**src/rtl/prime_gen_pkg.sv**
```systemverilog
// ---------------------------------------------------------------------------
// prime_gen_pkg
// Shared definitions for the RSA prime-pair candidate generator.
//   state_t      : controller states (ST_PAD is only reached when the design
//                  is built with PRIME_PAIR_CONST_TIME_EN defined)
//   LFSR_TAPS    : Galois tap mask for the 8-bit candidate LFSR
//   CAND_FORCE   : OR mask that makes every candidate odd with its MSB set
//   DEFAULT_SEED : LFSR reset seed, also substituted for a zero seed
//   lfsr_next()  : one Galois LFSR step
// ---------------------------------------------------------------------------
package prime_gen_pkg;

   localparam int LFSR_W = 8;

   typedef enum logic [2:0] {
      ST_IDLE  = 3'd0,
      ST_GEN   = 3'd1,
      ST_CHECK = 3'd2,
      ST_DONE  = 3'd3,
      ST_FAIL  = 3'd4,
      ST_PAD   = 3'd5
   } state_t;

   localparam logic [LFSR_W-1:0] LFSR_TAPS    = 8'hB8;
   localparam logic [LFSR_W-1:0] CAND_FORCE   = 8'h81;
   localparam logic [LFSR_W-1:0] DEFAULT_SEED = 8'hA5;

   // Right-shifting Galois step: the bit shifted out selects the tap mask.
   function automatic logic [LFSR_W-1:0] lfsr_next(input logic [LFSR_W-1:0] s);
      return (s >> 1) ^ (s[0] ? LFSR_TAPS : '0);
   endfunction

endpackage

```
**src/rtl/prime_lfsr.sv**
```systemverilog
// ---------------------------------------------------------------------------
// prime_lfsr
// 8-bit Galois LFSR that supplies raw candidate bits.
//   clk      in  : clock, rising edge
//   rst      in  : synchronous active-high reset, returns the state to SEED
//   step     in  : advance the LFSR by one step on this edge
//   load     in  : load load_val on this edge (wins over step)
//   load_val in  : seed value; zero is replaced by SEED because the all-zero
//                  state is a lock-up state of the LFSR
//   state    out : current LFSR state
// ---------------------------------------------------------------------------
module prime_lfsr
   import prime_gen_pkg::*;
#(
   parameter int                 WIDTH = LFSR_W,
   parameter logic [WIDTH-1:0]   SEED  = DEFAULT_SEED
) (
   input  logic             clk,
   input  logic             rst,
   input  logic             step,
   input  logic             load,
   input  logic [WIDTH-1:0] load_val,
   output logic [WIDTH-1:0] state
);

   logic [WIDTH-1:0] state_reg;
   logic [WIDTH-1:0] state_next;

   always_comb begin
      state_next = state_reg;
      if (load) begin
         state_next = (load_val == '0) ? SEED : load_val;
      end else if (step) begin
         state_next = lfsr_next(state_reg);
      end
   end

   always_ff @(posedge clk) begin
      if (rst) begin
         state_reg <= SEED;
      end else begin
         state_reg <= state_next;
      end
   end

   assign state = state_reg;

endmodule

```
**src/rtl/prime_pair_gen.sv**
```systemverilog
// ---------------------------------------------------------------------------
// prime_pair_gen
// Draws odd 8-bit candidates from an LFSR, presents them to an external
// combinational primality checker and latches the first two distinct primes
// as RSA factors p and q. Gives up after MAX_TRIES checks.
//
// Build option: PRIME_PAIR_CONST_TIME_EN
//   When defined, the search always runs the full MAX_TRIES checks; after
//   the pair is found the remaining tries go through the PAD state, which
//   advances the LFSR/candidate like GEN while the results are discarded.
//   done then appears in the same cycle fail would, hiding the search time.
//
// Ports:
//   clk       in  : clock, rising edge
//   rst       in  : synchronous active-high reset (aborts a run silently)
//   start     in  : begin a search (only honoured in IDLE)
//   seed_load in  : in IDLE, load seed into the LFSR (wins over start)
//   seed      in  : LFSR seed, zero means use SEED
//   cand      out : registered candidate, drives the checker's num input
//   is_prime  in  : checker result, combinational from cand
//   busy      out : search in progress
//   done      out : one-cycle pulse, p and q valid
//   fail      out : one-cycle pulse, tries exhausted without a pair
//   p, q      out : found primes, held until the next start or rst
//   tries     out : checks completed in the current run
// ---------------------------------------------------------------------------
module prime_pair_gen
   import prime_gen_pkg::*;
#(
   parameter int               WIDTH     = LFSR_W,
   parameter logic [WIDTH-1:0] SEED      = DEFAULT_SEED,
   parameter int               MAX_TRIES = 255
) (
   input  logic                             clk,
   input  logic                             rst,
   input  logic                             start,
   input  logic                             seed_load,
   input  logic [WIDTH-1:0]                 seed,
   output logic [WIDTH-1:0]                 cand,
   input  logic                             is_prime,
   output logic                             busy,
   output logic                             done,
   output logic                             fail,
   output logic [WIDTH-1:0]                 p,
   output logic [WIDTH-1:0]                 q,
   output logic [$clog2(MAX_TRIES+1)-1:0]   tries
);

   localparam int TW = $clog2(MAX_TRIES + 1);
   // One bit wider than the counter so the compare is free of overflow.
   localparam logic [TW:0] MAX_T = (TW+1)'(MAX_TRIES);

   state_t           state_reg, state_next;
   logic [WIDTH-1:0] cand_reg,  cand_next;
   logic [WIDTH-1:0] p_reg,     p_next;
   logic [WIDTH-1:0] q_reg,     q_next;
   logic [TW-1:0]    tries_reg, tries_next;
   logic             have_p_reg, have_p_next;
`ifdef PRIME_PAIR_CONST_TIME_EN
   // Pair already captured; further checks are padding only.
   logic             have_q_reg, have_q_next;
`endif

   logic [WIDTH-1:0] lfsr_state;
   logic             lfsr_step;
   logic             lfsr_load;
   logic [TW:0]      tries_inc;
   logic             last_try;
   logic             pair_found;

   prime_lfsr #(
      .WIDTH (WIDTH),
      .SEED  (SEED)
   ) u_lfsr (
      .clk      (clk),
      .rst      (rst),
      .step     (lfsr_step),
      .load     (lfsr_load),
      .load_val (seed),
      .state    (lfsr_state)
   );

   assign tries_inc = {1'b0, tries_reg} + (TW+1)'(1);
   // The check happening in this cycle is the final one allowed.
   assign last_try  = (tries_inc == MAX_T);

   always_comb begin
      state_next  = state_reg;
      cand_next   = cand_reg;
      p_next      = p_reg;
      q_next      = q_reg;
      tries_next  = tries_reg;
      have_p_next = have_p_reg;
`ifdef PRIME_PAIR_CONST_TIME_EN
      have_q_next = have_q_reg;
`endif
      lfsr_step   = 1'b0;
      lfsr_load   = 1'b0;
      pair_found  = 1'b0;

      case (state_reg)
         ST_IDLE: begin
            if (seed_load) begin
               lfsr_load = 1'b1;
            end else if (start) begin
               p_next      = '0;
               q_next      = '0;
               tries_next  = '0;
               have_p_next = 1'b0;
`ifdef PRIME_PAIR_CONST_TIME_EN
               have_q_next = 1'b0;
`endif
               state_next  = ST_GEN;
            end
         end

         ST_GEN: begin
            lfsr_step  = 1'b1;
            cand_next  = lfsr_next(lfsr_state) | CAND_FORCE;
            state_next = ST_CHECK;
         end

         ST_CHECK: begin
            tries_next = tries_inc[TW-1:0];
`ifdef PRIME_PAIR_CONST_TIME_EN
            if (have_q_reg) begin
               // Padding check: result ignored, p/q frozen.
               state_next = last_try ? ST_DONE : ST_PAD;
            end else
`endif
            begin
               if (is_prime) begin
                  if (!have_p_reg) begin
                     p_next      = cand_reg;
                     have_p_next = 1'b1;
                  end else if (cand_reg != p_reg) begin
                     q_next     = cand_reg;
                     pair_found = 1'b1;
                  end
               end

               // A pair completing on the last try beats FAIL.
               if (pair_found) begin
`ifdef PRIME_PAIR_CONST_TIME_EN
                  have_q_next = 1'b1;
                  state_next  = last_try ? ST_DONE : ST_PAD;
`else
                  state_next  = ST_DONE;
`endif
               end else if (last_try) begin
                  state_next = ST_FAIL;
               end else begin
                  state_next = ST_GEN;
               end
            end
         end

`ifdef PRIME_PAIR_CONST_TIME_EN
         ST_PAD: begin
            lfsr_step  = 1'b1;
            cand_next  = lfsr_next(lfsr_state) | CAND_FORCE;
            state_next = ST_CHECK;
         end
`endif

         ST_DONE: state_next = ST_IDLE;
         ST_FAIL: state_next = ST_IDLE;
         default: state_next = ST_IDLE;
      endcase
   end

   always_ff @(posedge clk) begin
      if (rst) begin
         state_reg  <= ST_IDLE;
         cand_reg   <= '0;
         p_reg      <= '0;
         q_reg      <= '0;
         tries_reg  <= '0;
         have_p_reg <= 1'b0;
`ifdef PRIME_PAIR_CONST_TIME_EN
         have_q_reg <= 1'b0;
`endif
      end else begin
         state_reg  <= state_next;
         cand_reg   <= cand_next;
         p_reg      <= p_next;
         q_reg      <= q_next;
         tries_reg  <= tries_next;
         have_p_reg <= have_p_next;
`ifdef PRIME_PAIR_CONST_TIME_EN
         have_q_reg <= have_q_next;
`endif
      end
   end

   // Status is decoded from the state register, so busy drops in the same
   // cycle done/fail rises and everything is low straight out of reset.
`ifdef PRIME_PAIR_CONST_TIME_EN
   assign busy = (state_reg == ST_GEN) || (state_reg == ST_CHECK) ||
                 (state_reg == ST_PAD);
`else
   assign busy = (state_reg == ST_GEN) || (state_reg == ST_CHECK);
`endif
   assign done  = (state_reg == ST_DONE);
   assign fail  = (state_reg == ST_FAIL);
   assign cand  = cand_reg;
   assign p     = p_reg;
   assign q     = q_reg;
   assign tries = tries_reg;

endmodule

```
**config.mk**
```make
export PLATFORM = ihp-sg13g2
export DESIGN_NAME = prime_pair_gen
export DESIGN_NICKNAME = d
export VERILOG_FILES = /design/src/rtl/prime_gen_pkg.sv /design/src/rtl/prime_lfsr.sv /design/src/rtl/prime_pair_gen.sv
export SDC_FILE = /design/constraint.sdc
export NUM_CORES = 1
export LEC_CHECK = 0
export ABC_CLOCK_PERIOD_IN_PS = 2300
export BUFFER_PORTS_ARGS = -buffer_cell sg13g2_buf_2
export CAP_MARGIN = 20
export CORE_MARGIN = 20
export CORE_UTILIZATION = 55
export DETAILED_ROUTE_END_ITERATION = 7
export HOLD_SLACK_MARGIN = 0.12
export PLACE_DENSITY_LB_ADDON = 0.08
export SYNTH_ARGS = -nofsm -noshare
export SYNTH_HDL_FRONTEND = slang
export SYNTH_SLANG_ARGS = --single-unit
```
**constraint.sdc**
```tcl
create_clock -name clk -period 2.3 [get_ports clk]
set_clock_uncertainty 0.15 [all_clocks]
set_input_delay 0.23 -clock clk [delete_from_list [all_inputs] [get_ports clk]]
set_output_delay 0.23 -clock clk [all_outputs]
set_load 0.02 [all_outputs]
```
==> results of run 1 <==
==> report_power, final <==
group	switching, W	internal [W]
logic	0.0000673	0.0000471
clock network	0.000165	0.000153
registers	0.0000148	0.000983
total	0.000247	0.00118
==> worst paths after layout <==
kind	from	to	slack [ns]	cells after the start
max reg2reg	cand[3]	q[6]	0.89	5
min	u_lfsr.state[6]	u_lfsr.state[6]	0.16	2
min reg2reg	u_lfsr.state[6]	u_lfsr.state[6]	0.16	2
max	state_reg[0]	busy	0.85	4
==> worst max-delay path: stages (launching register included) <==
cell and delay [ns]:
dfrbpq_1 0.23, nor2b_1 0.17, nand2_1 0.25, nand2_1 0.08, buf_2 0.11
==> synthesized netlist by cell type (all sizes together) <==
master,count,area (µm²)
o21ai,16,145
nand3b,1,12.7
nand3,9,81.6
a21oi,21,201
nand2b,3,32.7
buf,14,154
xnor2,10,145
xor2,2,29.0
tiehi,1,7.26
or2,1,9.07
and4,1,14.5
nor2b,5,49.0
dfrbpq,41,2010
and3,1,12.7
nor4,2,32.7
and2,9,81.6
nand4,6,65.3
a22oi,9,97.6
nor3,16,167
or4,1,14.5
nor2,19,142
nand2,22,160
mux2,1,18.1
inv,14,78.0
a21o,7,88.9
==> cells by family (layout without fill, tap and decap cells) <==
family | after synthesis | in the layout | share of synthesized area
simple gates | 96 | 96 | 0.227
mux | 1 | 1 | 0.00472
xor+xnor | 12 | 12 | 0.0453
other cells | 1 | 41 | 0.00189
flops | 41 | 41 | 0.522
buf+inv | 28 | 94 | 0.0604
compound gates | 53 | 53 | 0.139
==> stage by stage <==
stage	hold slack, ns	setup WS (ns)	std cells
5_1_grt	0.174	0.731	338
6_report	0.161	0.853	338
3_3_place_gp	0.143	0.893	313
2_1_floorplan	0.129	1.13	272
3_5_place_dp	0.148	0.884	313
4_1_cts	0.125	0.832	337
==> layout make-up <==
class                   instances  area, µm²
clock buffers                   9        131
clock inverters                 7       38.1
flip-flops and latches         41       2010
multi-input cells             162       1600
tie cells                      41        298
fillers                       315       1810
inverters                      14       78.0
repair buffers                 64        631
==> repair_timing <==
item,4_1_cts,5_1_grt
hold endpoints to repair,12,1
resized for setup,0,0
hold buffers,8,1
==> per-layer routing <==
layer   global-route usage  share of wire
Metal2               0.177           0.56
Metal3              0.0973           0.41
Metal4                   0          0.025
Metal5                   0         0.0038
==> qor.yml, run 1 <==
clk_pin_slew_ns: 0.04
powerDensity_nw_per_um2: 299
end_kind: "output port"
ys_warn_count: 1
post-cts-setup-buffer-count: 0
final_nets: 346
routed-wl-metal3_um: 2940
hold_viol_final: 0
antenna_cells: 0
post_drt_wl_per_cell_um: 21.3
ir_drop_uv: 3810
syn_area_um2: 3850
layout_commonest_cell: "buf_2"
tightest_slew_ns: 0.359
power_w: 0.00143
drive_above_1_share: 0.195
critPathArrivalTime_ns: 1.07
avgSynthCellArea_um2: 16.6
cts_tree: "built"
synth_cell_type_count: 35
taps: 0
startpoint_type: "flop"
finalMaxSlewViolations: 0
fin_tns_setup_ns: 0
synth_cells: 232
synth-seq-cells: 41
ant_nets: 0
status: "finished, final reports clean"
viasPerCell: 5.35
metal4_length_um: 182
grt_max_degree: 9
rows: 21
core-area_um2: 6590
port_buffers: 47
maxSlewHeadroom: 0.857
clockBufferDepth: 2
setup_viol: 0
cap_violations: 0
antenna_found_initial: 0
grt_pass1_vias: 1771
drcViolationCount: 0
cp.required_ns: 1.92
p_leak_nw: 135
dieWidth_um: 124
first_pass_iters: 4
drt-total-wl_um: 7190
dpl-instance-area_um2: 4470
cts-root-buf: "buf_4"
design_area_um2: 4780
io-pin-count: 48
ys_seq_area_frac: 0.522
path_class: "flop to output port"
period_needed_ns: 1.45
rsz0062_at_grt: "no"
grt_overflow: 0
crit_path_max_fanout: 8
clkLatencyLatePin_ns: 0.22
dieHeight_um: 124
fin_util: 0.726
dpl.hpwl_um: 5590
htree_levels: 3
mostFrequentLayoutCells: "buf_2, dfrbpq_1, tiehi"
gp_congestion: 0.525
dieArea_um2: 15300
cts_sinks: 41
syn_to_final_growth_pct: 24.3
fmax_ghz: 0.691
drv_fanout: 0
finalCritPeriodShare: 0.629
track_usage: 0.0660
grt_pass1_wl_um: 11400
initial_core_util: 0.584
initialDrtViolationCount: 101
min_path_type: "flop to flop"
metal2_length_um: 4040
vias: 1807
numCtsBuffers: 9
Note: power is estimated with default switching activity, not from simulation.
==> run 2, diff against run 1 <==
--- a/config.mk
+++ b/config.mk
@@ -5,11 +5,11 @@
 export SDC_FILE = /design/constraint.sdc
 export NUM_CORES = 1
 export LEC_CHECK = 0
-export ABC_CLOCK_PERIOD_IN_PS = 2300
+export ABC_CLOCK_PERIOD_IN_PS = 1300
 export BUFFER_PORTS_ARGS = -buffer_cell sg13g2_buf_2
 export CAP_MARGIN = 20
 export CORE_MARGIN = 20
-export CORE_UTILIZATION = 55
+export CORE_UTILIZATION = 50
 export DETAILED_ROUTE_END_ITERATION = 7
 export HOLD_SLACK_MARGIN = 0.12
 export PLACE_DENSITY_LB_ADDON = 0.08
==> constraint.sdc (replaced) <==
create_clock -name clk -period 1.3 [get_ports clk]
set_clock_uncertainty 0.15 [all_clocks]
set_input_delay 0.13 -clock clk [delete_from_list [all_inputs] [get_ports clk]]
set_output_delay 0.13 -clock clk [all_outputs]
set_load 0.02 [all_outputs]
==> qor.yml, run 2 (synthesized netlist as in run 1, its figures left out) <==
status: "finished, final reports clean"
critPathArrivalTime_ns: 1.21
routed-wl-metal3_um: 3220
post_drt_wl_per_cell_um: 21.0
ff2ff_path_depth: 6
fin_tns_setup_ns: 0
final_nets: 367
grt_max_degree: 9
clkLatencyLatePin_ns: 0.23
dieWidth_um: 128
end_kind: "flop"
r2r-start: "p[1]"
dieHeight_um: 128
holdCritStartpoint: "seed[2]"
startpoint_type: "input port"
clock_power_share: 0.224
rsz0062_at_grt: "yes"
switching_share: 0.177
initialDrtViolationCount: 96
drive_above_1_share: 0.198
p_seq_frac: 0.687
placed_cells: 329
grt_pass1_vias: 1928
hold_depth: 3
p_leak_nw: 160
antenna_cells: 0
grt_overflow: 0
mostFrequentLayoutCells: "buf_2, tiehi, dfrbpq_1"
metal4_length_um: 135
hold_viol_final: 0
dpl.hpwl_um: 5900
comb_power_share: 0.089
cts-root-buf: "buf_4"
drv_fanout: 0
crit_path_max_fanout: 2
internal_power_w: 0.00210
drcViolationCount: 0
metal2_length_um: 4200
track_usage: 0.0652
drt-total-wl_um: 7560
finalMaxSlewViolations: 0
min_path_type: "input port to flop"
final_cells: 359
cts_tree: "built"
ir_drop_uv: 7430
clockBufferDepth: 2
path_class: "input port to flop"
rows: 22
finalCritPeriodShare: 0.965
maxSlewHeadroom: 0.926
vias: 1897
layout_commonest_cell: "buf_2"
numCtsBuffers: 9
syn_to_final_growth_pct: 29.5
grt_pass1_wl_um: 11800
n_fill_cell: 388
timing.critical_path.from: "seed[4]"
setup_viol: 0
clk_pin_slew_ns: 0.05
switchingPower_w: 0.000453
viasPerCell: 5.28
tightest_slew_ns: 0.185
cts_sinks: 41
gp_congestion: 0.513
port_buffers: 47
io-pin-count: 48
taps: 0
power_w: 0.00256
htree_levels: 3
cp.required_ns: 1.25
initial_core_util: 0.530
dieArea_um2: 16300
antenna_found_initial: 0
core-area_um2: 7260
fmax_ghz: 0.797
first_pass_iters: 4
period_needed_ns: 1.25
ant_nets: 0
powerDensity_nw_per_um2: 513
cap_violations: 0
[run 2: worst paths after layout]
path	to	slack, ns
max	u_lfsr.state[7]	0.05
max reg2reg	state_reg[0]	0.06
min	u_lfsr.state[2]	0.11
min reg2reg	tries[4]	0.16
[run 2: power by group through the flow]
stage	Sequential (W)	Combinational [W]	Clock (W)
CTS	0.00176	0.000223	0.000587
floorplan	0.00179	0.000130	0
global route	0.00176	0.000253	0.000639
global placement	0.00178	0.000201	0
finish	0.00176	0.000227	0.000573
detailed placement	0.00178	0.000203	0
[run 2: area by class of cell]
class	instances	area [µm²]	area share
multi-input cells	162	1620	0.325
repair buffers	85	804	0.161
tie cells	41	298	0.0597
clock buffers	9	131	0.0262
clock inverters	7	38.1	0.00765
inverters	14	78.0	0.0157
flip-flops and latches	41	2010	0.404
[run 2: routing by layer]
metal / share of wire / vias up / global-route usage
Metal5: 0 / - / 0
Metal4: 0.018 / 0 / 0
Metal3: 0.43 / 32 / 0.100
Metal2: 0.56 / 828 / 0.169
Metal1: - / 1037 / -
[run 2: critical path: stages]
cell and delay (ns):
dlygate4sd3_1 0.37, or4_1 0.23, nor4_2 0.18, buf_1 0.11, buf_1 0.07, nor3_1 0.04, o21ai_1 0.09
[run 2: through the flow]
stage / cell area [µm²] / utilization / setup slack, ns / hold slack (ns)
after global routing: 4980 / 0.686 / -0.0270 / 0.135
after CTS: 4940 / 0.680 / 0.0208 / 0.121
final: 4980 / 0.686 / 0.0450 / 0.110
after global placement: 4590 / 0.631 / 0.0716 / 0.142
after detailed placement: 4590 / 0.631 / 0.0719 / 0.142
after floorplan: 4140 / - / 0.127 / 0.0810
[run 2: timing repair]
action                                 4_1_cts  5_1_grt
setup endpoints to repair                    1       18
gates resized for setup                      1        8
endpoints found under the hold margin       25        1
pin swaps                                    0        8
setup buffers                                0        6
hold buffers                                11        1
==> run 3, diff against run 2 <==
--- a/config.mk
+++ b/config.mk
@@ -15,4 +15,5 @@
 export PLACE_DENSITY_LB_ADDON = 0.08
 export SYNTH_ARGS = -nofsm -noshare
 export SYNTH_HDL_FRONTEND = slang
+export SYNTH_HIERARCHICAL = 1
 export SYNTH_SLANG_ARGS = --single-unit
==> qor.yml, run 3 <==
dpl-instance-area_um2: 4750
dieWidth_um: 128
syn_to_final_growth_pct: 31.7
drive_above_1_share: 0.190
finalCritPeriodShare: 0.964
cts_tree: "built"
fin_util: 0.705
clk_pin_slew_ns: 0.04
synth_common_cells: "dfrbpq_1, nand2_1, a21oi_1"
synthMuxAreaShare: 0.0139
ys_top_cells_by_area: "dfrbpq_1, nand2_1, a21oi_1, xor2_1, o21ai_1"
synth_ff_type: "dfrbpq_1"
path_cells: "dlygate4sd3_1 > buf_2 > nor3_1 > dlygate4sd3_1 > nand2_1 > a22oi_1"
maxSlewHeadroom: 0.919
final_nets: 381
layout_commonest_cell: "buf_2"
rsz0062_at_grt: "yes"
yosysTopAreaCellShare: 0.513
dieArea_um2: 16500
cpMaxStageDelayCell: "dlygate4sd3_1"
critical_path.most_common_cell: "dlygate4sd3_1"
path_class: "input port to flop"
initial_core_util: 0.536
startpoint_type: "input port"
critPathArrivalTime_ns: 1.20
yosys.area.top_type: "dfrbpq_1"
drv_fanout: 0
tightest_slew_ns: 0.202
synth_most_common_cell: "dfrbpq_1"
cp.buffers_inverters: 3
track_usage: 0.0671
ys_seq_area_frac: 0.513
fmax_ghz: 0.798
cts-root-buf: "buf_4"
avgSynthCellArea_um2: 16.4
port_buffers: 47
numCtsBuffers: 9
hold_viol_final: 0
critPathMaxStageDelay_ns: 0.39
drcViolationCount: 0
synth_comb_area_leader: "simple AND/OR/NAND/NOR gates"
design_area_um2: 5150
viasPerCell: 5.40
r2r-end: "q[5]"
grt_pass1_vias: 1981
cap_violations: 0
powerDensity_nw_per_um2: 500
htree_levels: 3
ys_warn_count: 4
synth-xor-area-share: 0.0668
crit_family: "buffers and inverters"
synth-seq-cells: 41
gp_congestion: 0.507
syn_area_um2: 3910
dpl.hpwl_um: 6160
antenna_cells: 0
holdCritStartpoint: "q[2]"
drt-total-wl_um: 7810
ff2ff_path_depth: 5
fin_ws_ns: 0.0472
n_fill_cell: 363
min_path_type: "flop to flop"
grt_pass1_wl_um: 12200
grt_overflow: 0
antenna_found_initial: 0
core-area_um2: 7300
dpl_worst_slack_ns: 0.0579
grt_max_degree: 9
mostFrequentLayoutCells: "buf_2, dfrbpq_1, tiehi"
multiInputGateArea_um2: 1720
synth_cell_type_count: 32
dieHeight_um: 128
cp.required_ns: 1.25
finalMaxSlewViolations: 0
setup_viol: 0
io-pin-count: 48
post_drt_wl_per_cell_um: 20.9
status: "finished, final reports clean"
taps: 0
ff2ff_setup_slack_ns: 0.05
p_leak_nw: 161
rows: 22
synth-simple-area-share: 0.232
crit_path_max_fanout: 3
cts_sinks: 41
synth_cells: 239
hold_depth: 2
regArea_um2: 2010
clockBufferDepth: 2
synth_compound_area_frac: 0.125
first_pass_iters: 6
r2r-start: "state_reg[1]"
ir_drop_uv: 5400
period_needed_ns: 1.25
ant_nets: 0
min_to: "q[2]"
end_kind: "flop"
timing.critical_path.from: "seed[3]"
clkLatencyLatePin_ns: 0.23
vias: 2015
initialDrtViolationCount: 85
[run 3: changes by cell type after synthesis, sizes merged, moves of 4 or more]
cell   before  now
xor2        2   12
nand4       6   12
a21o        7    3
nand3       9    1
nor2       19   12
a22oi       9    4
nor3       16    8
buf        14    9
nand2      22   36
xnor2      10    6
[run 3: layer usage]
| metal | part of all wire | track usage | vias up | wire length, µm |
|---|---|---|---|---|
| Metal3 | 0.46 | 0.107 | 51 | 3590 |
| Metal5 | 0 | 0 | - | 0 |
| Metal1 | - | - | 1068 | - |
| Metal2 | 0.51 | 0.169 | 896 | 3960 |
| Metal4 | 0.033 | 0 | 0 | 260 |
[run 3: cells by family after synthesis]
family	Yosys count
AOI/OAI and AO/OA	50
xor gates and xnor gates	18
buffers and inverters	26
DFF	41
muxes	3
other	2
and+or+nand+nor	99
[run 3: repair_timing]
item | in CTS | in global routing
setup buffers | 0 | 1
hold buffers | 13 | 0
endpoints found under the setup margin | 0 | 10
gates resized for setup | 0 | 4
hold endpoints to repair | 21 | 0
[run 3: final cells by class]
class	instances	area share
Inverter	17	0.0187
Sequential cell	41	0.390
Multi-Input combinational cell	170	0.334
Clock inverter	7	0.00740
Tie cell	41	0.0578
Timing Repair Buffer	88	0.167
Clock buffer	9	0.0254
[run 3: report_power, final]
part           internal [W]  switching, W
Clock              0.000270      0.000298
Combinational      0.000110      0.000139
Sequential          0.00173     0.0000213
Total               0.00212      0.000458
[run 3: worst register-to-register path, stage delays in order (launching register included)]
cell and delay [ns]:
dfrbpq_1 0.24, inv_2 0.10, nor4_1 0.21, a221oi_1 0.11, or2_2 0.21, o21ai_1 0.10
[run 3: metrics by stage]
stage / power (W) / cells / hold WS [ns] / setup TNS [ns]
2_1_floorplan: 0.00192 / 278 / 0.0327 / 0
3_3_place_gp: 0.00199 / 343 / 0.136 / 0
3_5_place_dp: 0.00200 / 343 / 0.139 / 0
4_1_cts: 0.00259 / 372 / 0.154 / 0
5_1_grt: 0.00267 / 373 / 0.169 / -0.0166
6_report: 0.00257 / 373 / 0.153 / 0
[run 3: worst max path at each step]
stage / endpoint / slack [ns] / cells after the start
global placement: q[2] / 0.08 / 5
CTS: q[2] / 0.02 / 7
finish: u_lfsr/state[7] / 0.05 / 6
global route: q[2] / -0.02 / 5
floorplan: u_lfsr/state[5] / 0.09 / 6
detailed placement: q[2] / 0.06 / 5
